==> src/rtl/issue_scoreboard_ctrl_if.sv <==
// Decode/execute/writeback signal bundle for issue_scoreboard_ctrl.
// The master modport is the environment side; slave is the controller.
interface issue_scoreboard_ctrl_if #(
    parameter int unsigned NUM_REGS    = 16,
    parameter int unsigned REG_W       = 4,
    parameter int unsigned STALL_CNT_W = 16
);
    logic                   id_valid;
    logic                   id_ready;
    logic [3:0]             id_cond;
    logic [4:0]             id_opcode;
    logic [REG_W-1:0]       id_rn;
    logic [REG_W-1:0]       id_rm;
    logic [REG_W-1:0]       id_rd;
    logic [10:0]            id_imm;
    logic                   id_uses_rn;
    logic                   id_uses_rm;
    logic                   id_writes_rd;

    logic                   ex_valid;
    logic                   ex_ready;
    logic [3:0]             ex_cond;
    logic [4:0]             ex_opcode;
    logic [REG_W-1:0]       ex_rn;
    logic [REG_W-1:0]       ex_rm;
    logic [REG_W-1:0]       ex_rd;
    logic [10:0]            ex_imm;
    logic                   ex_writes_rd;

    logic                   wb_valid;
    logic [REG_W-1:0]       wb_rd;
    logic                   flush;

    logic [NUM_REGS-1:0]    pending;
    logic                   busy;
    logic [STALL_CNT_W-1:0] stall_count;

    modport master (
        output id_valid, id_cond, id_opcode, id_rn, id_rm, id_rd, id_imm,
               id_uses_rn, id_uses_rm, id_writes_rd, ex_ready, wb_valid, wb_rd, flush,
        input  id_ready, ex_valid, ex_cond, ex_opcode, ex_rn, ex_rm, ex_rd, ex_imm,
               ex_writes_rd, pending, busy, stall_count
    );

    modport slave (
        input  id_valid, id_cond, id_opcode, id_rn, id_rm, id_rd, id_imm,
               id_uses_rn, id_uses_rm, id_writes_rd, ex_ready, wb_valid, wb_rd, flush,
        output id_ready, ex_valid, ex_cond, ex_opcode, ex_rn, ex_rm, ex_rd, ex_imm,
               ex_writes_rd, pending, busy, stall_count
    );
endinterface

==> src/rtl/issue_scoreboard_ctrl.sv <==
// ID/EX issue register with a per-register pending-write scoreboard.
// Stalls decode on RAW/WAW hazards; writeback in the same cycle bypasses the hazard.
module issue_scoreboard_ctrl #(
    parameter int unsigned NUM_REGS    = 16,
    parameter int unsigned REG_W       = 4,
    parameter int unsigned STALL_CNT_W = 16
) (
    input logic                  clk,
    input logic                  rst,
    issue_scoreboard_ctrl_if.slave bus
);
    logic                   ex_valid_q;
    logic [3:0]             ex_cond_q;
    logic [4:0]             ex_opcode_q;
    logic [REG_W-1:0]       ex_rn_q;
    logic [REG_W-1:0]       ex_rm_q;
    logic [REG_W-1:0]       ex_rd_q;
    logic [10:0]            ex_imm_q;
    logic                   ex_writes_rd_q;
    logic [NUM_REGS-1:0]    pending_q;
    logic [NUM_REGS-1:0]    pending_d;
    logic [NUM_REGS-1:0]    wb_clear;
    logic [STALL_CNT_W-1:0] stall_q;

    logic raw_n, raw_m, waw, hazard, id_ready_c, issue, stall_inc;

    always_comb begin
        wb_clear = '0;
        if (bus.wb_valid && !rst) wb_clear[bus.wb_rd] = 1'b1;
    end

    always_comb begin
        raw_n      = bus.id_uses_rn && pending_q[bus.id_rn] && !wb_clear[bus.id_rn];
        raw_m      = bus.id_uses_rm && pending_q[bus.id_rm] && !wb_clear[bus.id_rm];
        waw        = bus.id_writes_rd && pending_q[bus.id_rd] && !wb_clear[bus.id_rd];
        hazard     = raw_n || raw_m || waw;
        id_ready_c = !rst && !bus.flush && !hazard && (!ex_valid_q || bus.ex_ready);
        issue      = bus.id_valid && id_ready_c;
        stall_inc  = bus.id_valid && !id_ready_c && !bus.flush && !rst;
    end

    // Applied lowest priority first so later writes win: wb clear, flush clear, issue set.
    always_comb begin
        pending_d = pending_q & ~wb_clear;
        if (bus.flush && ex_valid_q && ex_writes_rd_q) pending_d[ex_rd_q] = 1'b0;
        if (issue && bus.id_writes_rd) pending_d[bus.id_rd] = 1'b1;
    end

    always_ff @(posedge clk) begin
        if (rst) begin
            ex_valid_q     <= 1'b0;
            ex_cond_q      <= '0;
            ex_opcode_q    <= '0;
            ex_rn_q        <= '0;
            ex_rm_q        <= '0;
            ex_rd_q        <= '0;
            ex_imm_q       <= '0;
            ex_writes_rd_q <= 1'b0;
            pending_q      <= '0;
            stall_q        <= '0;
        end else begin
            pending_q <= pending_d;
            if (stall_inc && (stall_q != '1)) stall_q <= stall_q + 1'b1;
            if (bus.flush) begin
                ex_valid_q <= 1'b0;
            end else if (issue) begin
                ex_valid_q     <= 1'b1;
                ex_cond_q      <= bus.id_cond;
                ex_opcode_q    <= bus.id_opcode;
                ex_rn_q        <= bus.id_rn;
                ex_rm_q        <= bus.id_rm;
                ex_rd_q        <= bus.id_rd;
                ex_imm_q       <= bus.id_imm;
                ex_writes_rd_q <= bus.id_writes_rd;
            end else if (ex_valid_q && bus.ex_ready) begin
                ex_valid_q <= 1'b0;
            end
        end
    end

    assign bus.id_ready     = id_ready_c;
    assign bus.ex_valid     = ex_valid_q;
    assign bus.ex_cond      = ex_cond_q;
    assign bus.ex_opcode    = ex_opcode_q;
    assign bus.ex_rn        = ex_rn_q;
    assign bus.ex_rm        = ex_rm_q;
    assign bus.ex_rd        = ex_rd_q;
    assign bus.ex_imm       = ex_imm_q;
    assign bus.ex_writes_rd = ex_writes_rd_q;
    assign bus.pending      = pending_q;
    assign bus.busy         = !rst && (|pending_q);
    assign bus.stall_count  = stall_q;
endmodule
==> src/flat_wrapper.sv <==
// flat-port wrapper written by rule: the top's interface ports become plain ports
module issue_scoreboard_ctrl_flat 
#(
    parameter int unsigned NUM_REGS    = 16,
    parameter int unsigned REG_W       = 4,
    parameter int unsigned STALL_CNT_W = 16
)
  (clk, rst, bus_id_valid, bus_id_cond, bus_id_opcode, bus_id_rn, bus_id_rm, bus_id_rd, bus_id_imm, bus_id_uses_rn, bus_id_uses_rm, bus_id_writes_rd, bus_ex_ready, bus_wb_valid, bus_wb_rd, bus_flush, bus_id_ready, bus_ex_valid, bus_ex_cond, bus_ex_opcode, bus_ex_rn, bus_ex_rm, bus_ex_rd, bus_ex_imm, bus_ex_writes_rd, bus_pending, bus_busy, bus_stall_count);
  issue_scoreboard_ctrl_if #(.NUM_REGS(NUM_REGS), .REG_W(REG_W), .STALL_CNT_W(STALL_CNT_W)) bus_i ();
  input logic clk;
  input logic rst;
  input wire logic [$bits(bus_i.id_valid)-1:0] bus_id_valid;
  input wire logic [$bits(bus_i.id_cond)-1:0] bus_id_cond;
  input wire logic [$bits(bus_i.id_opcode)-1:0] bus_id_opcode;
  input wire logic [$bits(bus_i.id_rn)-1:0] bus_id_rn;
  input wire logic [$bits(bus_i.id_rm)-1:0] bus_id_rm;
  input wire logic [$bits(bus_i.id_rd)-1:0] bus_id_rd;
  input wire logic [$bits(bus_i.id_imm)-1:0] bus_id_imm;
  input wire logic [$bits(bus_i.id_uses_rn)-1:0] bus_id_uses_rn;
  input wire logic [$bits(bus_i.id_uses_rm)-1:0] bus_id_uses_rm;
  input wire logic [$bits(bus_i.id_writes_rd)-1:0] bus_id_writes_rd;
  input wire logic [$bits(bus_i.ex_ready)-1:0] bus_ex_ready;
  input wire logic [$bits(bus_i.wb_valid)-1:0] bus_wb_valid;
  input wire logic [$bits(bus_i.wb_rd)-1:0] bus_wb_rd;
  input wire logic [$bits(bus_i.flush)-1:0] bus_flush;
  output wire logic [$bits(bus_i.id_ready)-1:0] bus_id_ready;
  output wire logic [$bits(bus_i.ex_valid)-1:0] bus_ex_valid;
  output wire logic [$bits(bus_i.ex_cond)-1:0] bus_ex_cond;
  output wire logic [$bits(bus_i.ex_opcode)-1:0] bus_ex_opcode;
  output wire logic [$bits(bus_i.ex_rn)-1:0] bus_ex_rn;
  output wire logic [$bits(bus_i.ex_rm)-1:0] bus_ex_rm;
  output wire logic [$bits(bus_i.ex_rd)-1:0] bus_ex_rd;
  output wire logic [$bits(bus_i.ex_imm)-1:0] bus_ex_imm;
  output wire logic [$bits(bus_i.ex_writes_rd)-1:0] bus_ex_writes_rd;
  output wire logic [$bits(bus_i.pending)-1:0] bus_pending;
  output wire logic [$bits(bus_i.busy)-1:0] bus_busy;
  output wire logic [$bits(bus_i.stall_count)-1:0] bus_stall_count;
  assign bus_i.id_valid = bus_id_valid;
  assign bus_i.id_cond = bus_id_cond;
  assign bus_i.id_opcode = bus_id_opcode;
  assign bus_i.id_rn = bus_id_rn;
  assign bus_i.id_rm = bus_id_rm;
  assign bus_i.id_rd = bus_id_rd;
  assign bus_i.id_imm = bus_id_imm;
  assign bus_i.id_uses_rn = bus_id_uses_rn;
  assign bus_i.id_uses_rm = bus_id_uses_rm;
  assign bus_i.id_writes_rd = bus_id_writes_rd;
  assign bus_i.ex_ready = bus_ex_ready;
  assign bus_i.wb_valid = bus_wb_valid;
  assign bus_i.wb_rd = bus_wb_rd;
  assign bus_i.flush = bus_flush;
  assign bus_id_ready = bus_i.id_ready;
  assign bus_ex_valid = bus_i.ex_valid;
  assign bus_ex_cond = bus_i.ex_cond;
  assign bus_ex_opcode = bus_i.ex_opcode;
  assign bus_ex_rn = bus_i.ex_rn;
  assign bus_ex_rm = bus_i.ex_rm;
  assign bus_ex_rd = bus_i.ex_rd;
  assign bus_ex_imm = bus_i.ex_imm;
  assign bus_ex_writes_rd = bus_i.ex_writes_rd;
  assign bus_pending = bus_i.pending;
  assign bus_busy = bus_i.busy;
  assign bus_stall_count = bus_i.stall_count;
  issue_scoreboard_ctrl #(.NUM_REGS(NUM_REGS), .REG_W(REG_W), .STALL_CNT_W(STALL_CNT_W)) u_core (.clk(clk), .rst(rst), .bus(bus_i));
endmodule
==> config.mk <==
export PLATFORM = asap7
export DESIGN_NAME = issue_scoreboard_ctrl_flat
export DESIGN_NICKNAME = d
export VERILOG_FILES = /design/src/rtl/issue_scoreboard_ctrl_if.sv /design/src/rtl/issue_scoreboard_ctrl.sv /design/src/flat_wrapper.sv
export SDC_FILE = /design/constraint.sdc
export NUM_CORES = 1
export LEC_CHECK = 0
export BUFFER_PORTS_ARGS = -buffer_cell BUFx2_ASAP7_75t_R
export CAP_MARGIN = 20
export CORE_MARGIN = 1
export CORE_UTILIZATION = 56
export CORNER = BC
export CTS_CLUSTER_DIAMETER = 40
export CTS_CLUSTER_SIZE = 20
export DETAILED_ROUTE_END_ITERATION = 8
export PLACE_DENSITY = 0.83
export SYNTH_ARGS = -nofsm -noshare
export SYNTH_HDL_FRONTEND = slang
export SYNTH_SLANG_ARGS = --single-unit
==> constraint.sdc <==
# times in ps, capacitances in fF
create_clock -name clk -period 370 [get_ports clk]
set_clock_uncertainty 20 [all_clocks]
set_input_delay 18.5 -clock clk [delete_from_list [all_inputs] [get_ports clk]]
set_output_delay 18.5 -clock clk [all_outputs]
set_load 3 [all_outputs]
## Yosys cells after proc, flatten, opt, wreduce, memory -nomap -nowiden

Index checks and enable logic that the tools add are counted.

| word-level totals | value |
|---|---|
| output and inout bits | 68 |
| word-level logic and storage cells | 87 |
| bits in registers | 66 |
| input port bits | 45 |

| operators by class | value |
|---|---|
| reductions and logical operators | 38 |
| $add $sub $neg | 1 |
| multiplexer cells | 23 |
| magnitude comparators | 8 |
| equal/unequal tests | 1 |
| bitwise operators | 6 |

Operators by type and width:

| operator | number |
|---|---|
| two-way mux 16 bit | 3 |
| AND 16 bit | 2 |
| NOT 16 bit | 2 |
| < comparator 4 x 5 -> 1 bit (second input constant) | 5 |
| binary-select mux 1 bit (select 4 bit) | 6 |
| logical AND 1 bit | 23 |
| adder 16 x 1 -> 16 bit (second input constant) | 1 |
| != test 16 bit (second input constant) | 1 |
| bitwise OR 16 bit | 1 |
| OR reduction 16 bit | 1 |
| demux 1 bit (select 4 bit) | 3 |
| greater-or-equal comparator 4 x 1 -> 1 bit (second input constant) | 3 |
| two-way mux 1 bit | 11 |
| logical NOT 1 bit | 8 |
| logical OR 1 bit | 3 |
| AND reduction 2 bit | 1 |
| nonzero test 2 bit | 1 |
| OR reduction 2 bit | 1 |
| NOT 1 bit | 1 |

## Depth between registers and ports, before layout

Gate-level depths: netlist of the first run.

| logic depth | value |
|---|---|
| depth in word-level cells | 19 |
| mapped depth | 12 |
| gate-level depth less buffers | 9 |

## Worst setup path after synthesis of the first run

OpenSTA, ideal clock, no wires.

| timing | value |
|---|---|
| path kind | reg-to-reg |
| from | reg u_core.stall_q[0] (netlist: u_core.bus.stall_count[0]) |
| to | reg u_core.stall_q[5] (netlist: u_core.bus.stall_count[5]) |
| stages on the path, launching flop included | 11 |
| period minus slack after synthesis | 336.3 ps |
| required time | 339.9 ps |
| library setup time | 10.1 ps |
| arrival time | 306.2 ps |
| slack | 33.7 ps |
| path buffers | 1 |
| cells stage by stage | DFFHQNx1 -> OR5x1 -> OR4x1 -> OR3x2 -> OR5x1 -> NOR3x2 -> OR2x2 -> AO21x2 -> BUFx6f -> OAI21x1 -> OA211x2 |

| on the way | value |
|---|---|
| cells in the longest elaborated chain, start to end | 2 |
| elaborated cells between the ends (all ways) | 3 |
| those cells by class | add/sub: 1; eq/ne: 1; reduce/logical: 1 |

RTL lines:

| what | RTL line | text |
|---|---|---|
| start: declaration | issue_scoreboard_ctrl.sv:23 | `logic [STALL_CNT_W-1:0] stall_q;` |
| start signal: assignment | issue_scoreboard_ctrl.sv:63 | `if (stall_inc && (stall_q != '1)) stall_q <= stall_q + 1'b1;` |
| parallel branches: the longest is 2 deep, another holds adder 16 x 1 -> 16 bit | - |  |

Parallel ways; which one is timed is not known.
A chain may end at the register's enable or synchronous reset.

## Final worst setup path of the first run

| timing | value |
|---|---|
| from | reg u_core.stall_q[2] (netlist: u_core.bus.stall_count[2]) |
| to | reg u_core.stall_q[13] (netlist: u_core.bus.stall_count[13]) |

The elaborated chain is that of the path after synthesis.

==> impl_metrics.tcl, run 1 <==
set metrics [dict create \
    avgSynthCellArea_um2 0.114 \
    synth_top_area_share_pct 30.6 \
    fin_tns_setup_ps 0 \
    fillers 522 \
    status "complete, no violations" \
    slew_headroom_pct 73.4 \
    drc 0 \
    fin_crit_sh_pct 94.4 \
    track_usage_pct 13.3 \
    worst_path_dominant_cell_family "simple AND/OR/NAND/NOR gates" \
    n_antenna_cell 0 \
    cts.sink_count 66 \
    die_w_um 12.6 \
    worst_slew_pin_slew_ps 85.1 \
    gp_congestion 0.635 \
    nNetsFinal 795 \
    setup_violations 0 \
    port_buffers 112 \
    io_pins 113 \
    path_buf_inv 0 \
    ys_ff_latch 66 \
    drt_iter0_drc 129 \
    hold_end "u_core.bus.pending[4]" \
    htree_levels 3 \
    post-dp-hpwl_um 1260 \
    area_growth_pct 28.1 \
    critPathRequiredTime_ps 389 \
    grt_max_degree 34 \
    ff2ff_setup_slack_ps 21 \
    critPathSlowestCell "DFFHQNx1" \
    fmax_ghz 2.86 \
    dp.cells 714 \
    critPathMaxFanout 13 \
    start_util_pct 58.2 \
    vdd_ir_drop_max_v 0.00433 \
    final_cells 831 \
    via_per_inst 7.50 \
    drtAntennaViolNets 0 \
    drv_cap 0 \
    worstHoldPathCells 5 \
    synth.area.top_cells "DFFHQNx1, OA21x2, INVx1" \
    root_buffer "BUFx2" \
    fin_crit_ps 349 \
    min_from "bus_id_rd[1]" \
    slowest_delay_ps 50 \
    layout_commonest_cell "BUFx2" \
    wl_per_cell_um 2.14 \
    rsz0062_at_grt "false" \
    cp.arrival_ps 368 \
    die_h_um 12.6 \
    die-area_um2 159 \
    finalWirelength_um 1780 \
    cts.path.max_buffers 2 \
    rr_startpoint "u_core.bus.stall_count[2]" \
    syn_inst 550 \
    grt_pass1_vias 5679 \
    syn_area_um2 62.8 \
    drt_first_pass_iters 4 \
    ys_seq_area_share_pct 30.6 \
    p_leak_nw 51.2 \
    power_density_nw_per_um2 7890 \
    mappedNetlistNets 595 \
    critical_path_class "reg -> reg" \
    layout_common_cells "BUFx2, INVx1, OA21x2" \
    cts.clk_slew.worst_paths_ps 28 \
    yosys.area.top_type "DFFHQNx1" \
    r2r_cells 9 \
    cts_setup_buffers 0 \
    core_area_um2 108 \
    via_count 6232 \
    synth.distinct_cells 34 \
    start_kind "flip-flop" \
    hold_class "in -> reg" \
    critical_path.cell_chain "OR5x1 -> OR4x1 -> OR3x2 -> OR5x1 -> NOR3x2 -> OR2x2 -> AO21x2 -> OR2x2 -> AND3x1" \
    finalMaxSlewViolations 0 \
    cts_tree "built" \
    clk_latency_ps 47 \
    num_rows 38 \
    finalHoldViolations 0 \
    grt_pass1_wl_um 2780 \
    cts-buffers-inserted 9 \
    drive_gt1_share_pct 49.0 \
    crit_cells 9 \
    yosysWarnings 1 \
    reg2reg_to "u_core.bus.stall_count[13]" \
    grt-ovfl-total 0 \
    endpoint_kind "flip-flop" \
]
## repair_timing
action                    CTS  global route
hold endpoints to repair   51             3
gates resized for setup     0             0
hold buffers               99             2
## metrics by stage
stage | power, mW | util (%) | setup WS (ps) | instance area (µm²) | hold slack, ps
floorplan | 0.409 | - | 33.7 | 62.8 | 4.49
global placement | 0.441 | 66.4 | 26.7 | 71.7 | 21.5
detailed placement | 0.442 | 66.4 | 23.7 | 71.7 | 22.1
CTS | 0.632 | 74.4 | 23.9 | 80.4 | 0.190
global route | 0.649 | 74.5 | 13.2 | 80.5 | 0.174
finish | 0.635 | 74.5 | 20.9 | 80.5 | 1.93
## power by group
part           internal, mW  total [mW]  switching (mW)
combinational        0.0821       0.170          0.0880
sequential            0.283       0.288         0.00574
clock                0.0667       0.176           0.110
total                 0.431       0.635           0.204
## logic make-up (layout without fill, tap and decap cells)
family / after synthesis / count (layout) / share of synthesized area (%)
simple gates: 177 / 177 / 27.2
compound gates: 173 / 173 / 30.2
buf+inv: 130 / 335 / 11.0
flops: 66 / 66 / 30.6
xor+xnor: 4 / 4 / 1.02
## routing by layer
layer	track usage (%)	vias up	routed length (µm)
M7	0	-	0
M3	28.8	566	908
M4	4.17	99	243
M5	3.82	0	74
M1	-	2334	-
M2	27.5	3233	549
M6	0	0	0
## worst max-delay path by stage
stage / startpoint / to / slack, ps
4_1_cts: u_core.bus.stall_count[2] / u_core.bus.stall_count[13] / 24
5_1_grt: u_core.bus.stall_count[2] / u_core.bus.stall_count[13] / 13
3_5_place_dp: u_core.bus.stall_count[2] / u_core.bus.stall_count[13] / 24
6_report: u_core.bus.stall_count[2] / u_core.bus.stall_count[13] / 21
3_3_place_gp: u_core.bus.stall_count[0] / u_core.bus.stall_count[13] / 27
2_1_floorplan: u_core.bus.stall_count[0] / u_core.bus.stall_count[5] / 34
## registers in the layout, indices dropped and copies added, names as in the netlist
signal,cells
u_core.bus.stall_count,16
u_core.bus.ex_rm,4
u_core.bus.ex_rn,4
u_core.bus.pending,16
u_core.bus.ex_writes_rd,1
u_core.bus.ex_opcode,5
u_core.bus.ex_rd,4
u_core.bus.ex_imm,11
u_core.bus.ex_valid,1
u_core.bus.ex_cond,4
## layout make-up
| cell class | count | area (µm²) | share of cell area (%) |
|---|---|---|---|
| clock buffers | 11 | 1.01 | 1.25 |
| clock inverters | 5 | 0.437 | 0.543 |
| inverters | 92 | 4.02 | 5.00 |
| multi-input cells | 354 | 36.7 | 45.6 |
| flip-flops and latches | 66 | 19.2 | 23.9 |
| well taps | 76 | 2.22 | 2.75 |
| repair buffers | 227 | 16.9 | 21.0 |
## Yosys cell counts
| master | instances |
|---|---|
| INVx1 | 92 |
| OA21x2 | 68 |
| DFFHQNx1 | 66 |
| BUFx2 | 36 |
| OA211x2 | 33 |
| NAND2x1 | 31 |
| OR3x1 | 31 |
| OAI21x1 | 29 |
| OR4x1 | 29 |
| NOR2x1 | 21 |
| AO21x1 | 17 |
| AND3x1 | 15 |
| AOI21x1 | 10 |
| OR5x1 | 10 |
| AND2x2 | 9 |
| AND4x1 | 9 |
| AND5x1 | 9 |
| OR2x2 | 7 |
| AO32x1 | 5 |
| NAND3x1 | 3 |
| XOR2x2 | 3 |
| AO22x1 | 2 |
| AOI22x1 | 2 |
| OA22x2 | 2 |
| OAI22x1 | 2 |
| AND2x4 | 1 |
| AO21x2 | 1 |
| AO221x1 | 1 |
| AOI211x1 | 1 |
| BUFx3 | 1 |
| BUFx6f | 1 |
| NOR3x2 | 1 |
| OR3x2 | 1 |
| XNOR2x2 | 1 |
## worst register-to-register path, stage by stage (launching register included)
cell and delay (ps):
DFFHQNx1 50, OR5x1 40, OR4x1 36, OR3x2 35, OR5x1 48, NOR3x2 19, OR2x2 23, AO21x2 28
OR2x2 25, AND3x1 18
Note: power is estimated with default switching activity, not from simulation.
==> run 2: changes to the inputs <==
Settings changed: HOLD_SLACK_MARGIN from default to 15.0.
==> impl_metrics.tcl, run 2 (synthesis gave the netlist of run 1 again) <==
set metrics [dict create \
    pwr-share-comb_pct 28.2 \
    cts_tree "built" \
    fin_tns_setup_ps 0 \
    grt_pass1_wl_um 3000 \
    critPathRequiredTime_ps 389 \
    seq_area_um2 19.2 \
    power_density_nw_per_um2 7710 \
    start_kind "flip-flop" \
    critPathMaxFanout 13 \
    die_h_um 12.6 \
    rsz0062_at_grt "false" \
    num_rows 38 \
    worst_slew_pin_slew_ps 80.9 \
    timing.final.ws_setup_ps 19.1 \
    cp.arrival_ps 370 \
    drt_iter0_drc 155 \
    area_growth_pct 34.6 \
    wl_per_cell_um 2.18 \
    grt_pass1_vias 6164 \
    utilization_pct 78.3 \
    grt-ovfl-total 0 \
    finalHoldViolations 0 \
    fillers 480 \
    track_usage_pct 14.4 \
    vdd_ir_drop_max_v 0.00435 \
    pwr-share-clk_pct 27.5 \
    n_antenna_cell 0 \
    critPathSlowestCell "DFFHQNx1" \
    endpoint_kind "flip-flop" \
    setup_violations 0 \
    drtAntennaViolNets 0 \
    critical_path.cell_chain "OR5x1 -> OR4x1 -> OR3x2 -> OR5x1 -> NOR3x2 -> OR2x2 -> AO21x2 -> OR2x2 -> AND3x1" \
    power.share.switching_pct 32.4 \
    place_ws_ps 23.7 \
    fmax_ghz 2.85 \
    finalWirelength_um 1940 \
    die-area_um2 159 \
    layout_commonest_cell "BUFx2" \
    cts.path.max_buffers 2 \
    start_util_pct 58.2 \
    port_buffers 112 \
    power_switching_mw 0.211 \
    finalMaxSlewViolations 0 \
    die_w_um 12.6 \
    cts_setup_buffers 0 \
    multi_input_area_um2 36.7 \
    drive_gt1_share_pct 52.5 \
    nNetsFinal 851 \
    critical_path_class "reg -> reg" \
    cts.sink_count 66 \
    cts-buffers-inserted 9 \
    hold_class "in -> reg" \
    post-dp-hpwl_um 1260 \
    fin_crit_sh_pct 94.9 \
    p_leak_nw 54.5 \
    htree_levels 3 \
    clk_latency_ps 48 \
    grt_max_degree 34 \
    layout_common_cells "BUFx2, INVx1, OA21x2" \
    fin_crit_ps 351 \
    slew_headroom_pct 74.7 \
    io_pins 113 \
    seq_power_share_pct 44.3 \
    root_buffer "BUFx2" \
    via_per_inst 7.44 \
    gp_congestion 0.635 \
    drv_cap 0 \
    status "complete, no violations" \
    internal_power_mw 0.441 \
    drc 0 \
    cts.clk_slew.worst_paths_ps 28 \
    slowest_delay_ps 52 \
    via_count 6603 \
    drt_first_pass_iters 4 \
    core_area_um2 108 \
]
[run 2: cell count changes in the layout (fill, tap and decap cells not counted), sizes merged]
cell  delta
BUF     +56
[run 2: final timing paths]
path | start | endpoint | slack [ps] | cells after the start
worst max-delay path | u_core.bus.stall_count[0] | u_core.bus.stall_count[13] | 19 | 9
worst min-delay path | bus_flush | u_core.bus.stall_count[14] | 14 | 5
worst max register to register | u_core.bus.stall_count[0] | u_core.bus.stall_count[13] | 19 | 9
worst min register to register | u_core.bus.stall_count[0] | u_core.bus.stall_count[0] | 24 | 1
[run 2: what timing repair did]
| item | CTS | global route |
|---|---|---|
| endpoints found under the hold margin | 62 | 6 |
| hold buffers | 149 | 8 |
| resized for setup | 0 | 0 |
[run 2: layout make-up]
| class | count | share of cell area, % |
|---|---|---|
| clock buffer | 11 | 1.19 |
| sequential | 66 | 22.8 |
| timing repair buffer | 283 | 24.8 |
| clock inverter | 5 | 0.517 |
| inverter | 92 | 4.76 |
| multi-input combinational | 354 | 43.4 |
| tap | 76 | 2.62 |
[run 2: per-stage QoR]
step,hold slack (ps),power [mW],area [µm²],cells
2_1_floorplan,4.49,0.409,62.8,550
3_3_place_gp,21.5,0.441,71.7,714
3_5_place_dp,22.1,0.442,71.7,714
4_1_cts,-10.0,0.643,84.0,879
5_1_grt,15.2,0.664,84.6,887
6_report,13.9,0.652,84.6,887
[run 2: power groups by stage]
stage / combinational [mW] / clock [mW] / sequential [mW]
2_1_floorplan: 0.112 / 0 / 0.297
3_3_place_gp: 0.142 / 0 / 0.299
3_5_place_dp: 0.143 / 0 / 0.299
4_1_cts: 0.178 / 0.177 / 0.288
5_1_grt: 0.189 / 0.186 / 0.289
6_report: 0.184 / 0.179 / 0.289
[run 2: metal layers]
metal / up-vias / track usage, % / wire length [µm]
M3: 672 / 31.3 / 1000
M7: - / 0 / 0
M5: 4 / 5.60 / 109
M2: 3347 / 28.9 / 560
M1: 2446 / - / -
M4: 134 / 4.17 / 260
M6: 0 / 0 / 2
[run 2: critical path, delay by kind of cell, from the launching register on]
kind / cells / cell delay (ps)
DFF: 1 / 52
AOI/OAI and AO/OA: 1 / 28
and+or+nand+nor: 8 / 238
==> run 3: changes to the inputs <==
Settings changed: CORE_UTILIZATION 56 to 57, CTS_BUF_LIST from default to BUFx2_ASAP7_75t_R, PLACE_DENSITY 0.83 to 0.84.
==> impl_metrics.tcl, run 3 (synthesis gave the netlist of run 1 again) <==
set metrics [dict create \
    drt_first_pass_iters 4 \
    gp_congestion 0.630 \
    whs_ps 17.7 \
    rr_startpoint "u_core.bus.stall_count[0]" \
    hold_end "u_core.bus.ex_rn[3]" \
    grt_pass1_vias 5975 \
    root_buffer "BUFx2" \
    rsz0062_at_grt "false" \
    fin_crit_ps 349 \
    slowest_delay_ps 52 \
    via_count 6521 \
    die_h_um 12.5 \
    r2r_cells 9 \
    worst_slew_pin_slew_ps 76.2 \
    via_per_inst 7.39 \
    nNetsFinal 847 \
    cts.clk_slew.worst_paths_ps 30 \
    grt_pass1_wl_um 2850 \
    htree_levels 3 \
    finalHoldViolations 0 \
    multi_input_area_um2 36.7 \
    reg2reg_to "u_core.bus.stall_count[13]" \
    power_mw 0.634 \
    layout_commonest_cell "BUFx2" \
    fillers 483 \
    slew_headroom_pct 76.2 \
    die-area_um2 156 \
    layout_common_cells "BUFx2, INVx1, OA21x2" \
    critPathSlowestCell "DFFHQNx1" \
    ff2ff_setup_slack_ps 21 \
    drt_iter0_drc 171 \
    power_density_nw_per_um2 7540 \
    fin_crit_sh_pct 94.2 \
    core_area_um2 107 \
    cts.sink_count 66 \
    drtAntennaViolNets 0 \
    critical_path.cell_chain "OR5x1 -> OR4x1 -> OR3x2 -> OR5x1 -> NOR3x2 -> OR2x2 -> AO21x2 -> OR2x2 -> AND3x1" \
    worstHoldPathCells 6 \
    drc 0 \
    finalMaxSlewViolations 0 \
    seq_area_um2 19.2 \
    finalWirelength_um 1870 \
    critical_path_class "reg -> reg" \
    wl_per_cell_um 2.11 \
    cp.arrival_ps 368 \
    cts_tree "built" \
    cts.path.max_buffers 2 \
    p_leak_nw 54.0 \
    endpoint_kind "flip-flop" \
    min_from "bus_id_rn[3]" \
    area_growth_pct 33.9 \
    fmax_ghz 2.87 \
    start_util_pct 58.8 \
    vdd_ir_drop_max_v 0.00435 \
    critPathRequiredTime_ps 390 \
    start_kind "flip-flop" \
    fin_tns_setup_ps 0 \
    cts-buffers-inserted 9 \
    drv_cap 0 \
    status "complete, no violations" \
    cts_setup_buffers 0 \
    track_usage_pct 14.4 \
    path_buf_inv 0 \
    grt_max_degree 36 \
    hold_class "in -> reg" \
    clk_latency_ps 48 \
    die_w_um 12.5 \
    worst_path_dominant_cell_family "simple AND/OR/NAND/NOR gates" \
    grt-ovfl-total 0 \
    num_rows 38 \
    io_pins 113 \
    setup_violations 0 \
    port_buffers 112 \
    critPathMaxFanout 13 \
    cts_resized 0 \
    post-dp-hpwl_um 1230 \
    drive_gt1_share_pct 52.3 \
    n_antenna_cell 0 \
]
run 3: changes by cell type in the layout (fill, tap and decap cells not counted), sizes merged:
cell | before | now
INV | 97 | 99
BUF | 294 | 288
run 3: area by class of cell:
cell class	instances	share of cell area [%]
flip-flops and latches	66	22.9
clock inverters	7	0.780
repair buffers	279	24.5
well taps	76	2.64
clock buffers	9	0.780
inverters	92	4.79
multi-input cells	354	43.6
run 3: tightest hold or removal path, cell delays in order:
cell and delay (ps):
BUFx2 10, BUFx2 16, BUFx2 15, OA21x2 16, BUFx2 12, OA21x2 11
run 3: per-layer routing:
layer / GRT usage, % / up-vias / wire length, µm / part of all wire (%)
M4: 4.21 / 128 / 269 / 14
M5: 4.47 / 2 / 91 / 4.9
M2: 29.9 / 3298 / 557 / 30
M3: 31.0 / 656 / 945 / 51
M1: - / 2437 / - / -
M7: 0 / - / 0 / 0
M6: 0 / 0 / 0 / 0
run 3: worst max-delay path by stage:
stage / startpoint / endpoint / slack, ps / depth (start not counted)
after global routing: u_core.bus.stall_count[0] / u_core.bus.stall_count[13] / 13 / 9
after detailed placement: u_core.bus.stall_count[0] / u_core.bus.stall_count[13] / 24 / 9
after floorplan: u_core.bus.stall_count[0] / u_core.bus.stall_count[5] / 34 / 10
after CTS: u_core.bus.stall_count[0] / u_core.bus.stall_count[13] / 24 / 9
after global placement: u_core.bus.stall_count[0] / u_core.bus.stall_count[13] / 29 / 9
final: u_core.bus.stall_count[0] / u_core.bus.stall_count[13] / 21 / 9
run 3: timing repair:
item | in CTS | in global routing
endpoints found under the hold margin | 62 | 12
hold buffers | 146 | 11
setup endpoints to repair | 0 | 0
run 3: stage by stage:
step / area [µm²] / cells / utilization [%] / setup WS, ps
2_1_floorplan: 62.8 / 550 / - / 33.7
3_3_place_gp: 71.3 / 710 / 66.7 / 29.3
3_5_place_dp: 71.3 / 710 / 66.7 / 24.4
4_1_cts: 83.3 / 872 / 77.9 / 23.6
5_1_grt: 84.1 / 883 / 78.6 / 12.9
6_report: 84.1 / 883 / 78.6 / 21.4
run 3: where the power goes:
part           leakage (nW)  switching (mW)  internal [mW]  total, mW
clock network         0.897           0.116         0.0467      0.163
registers              10.8         0.00593          0.283      0.289
logic                  42.3          0.0922         0.0906      0.183
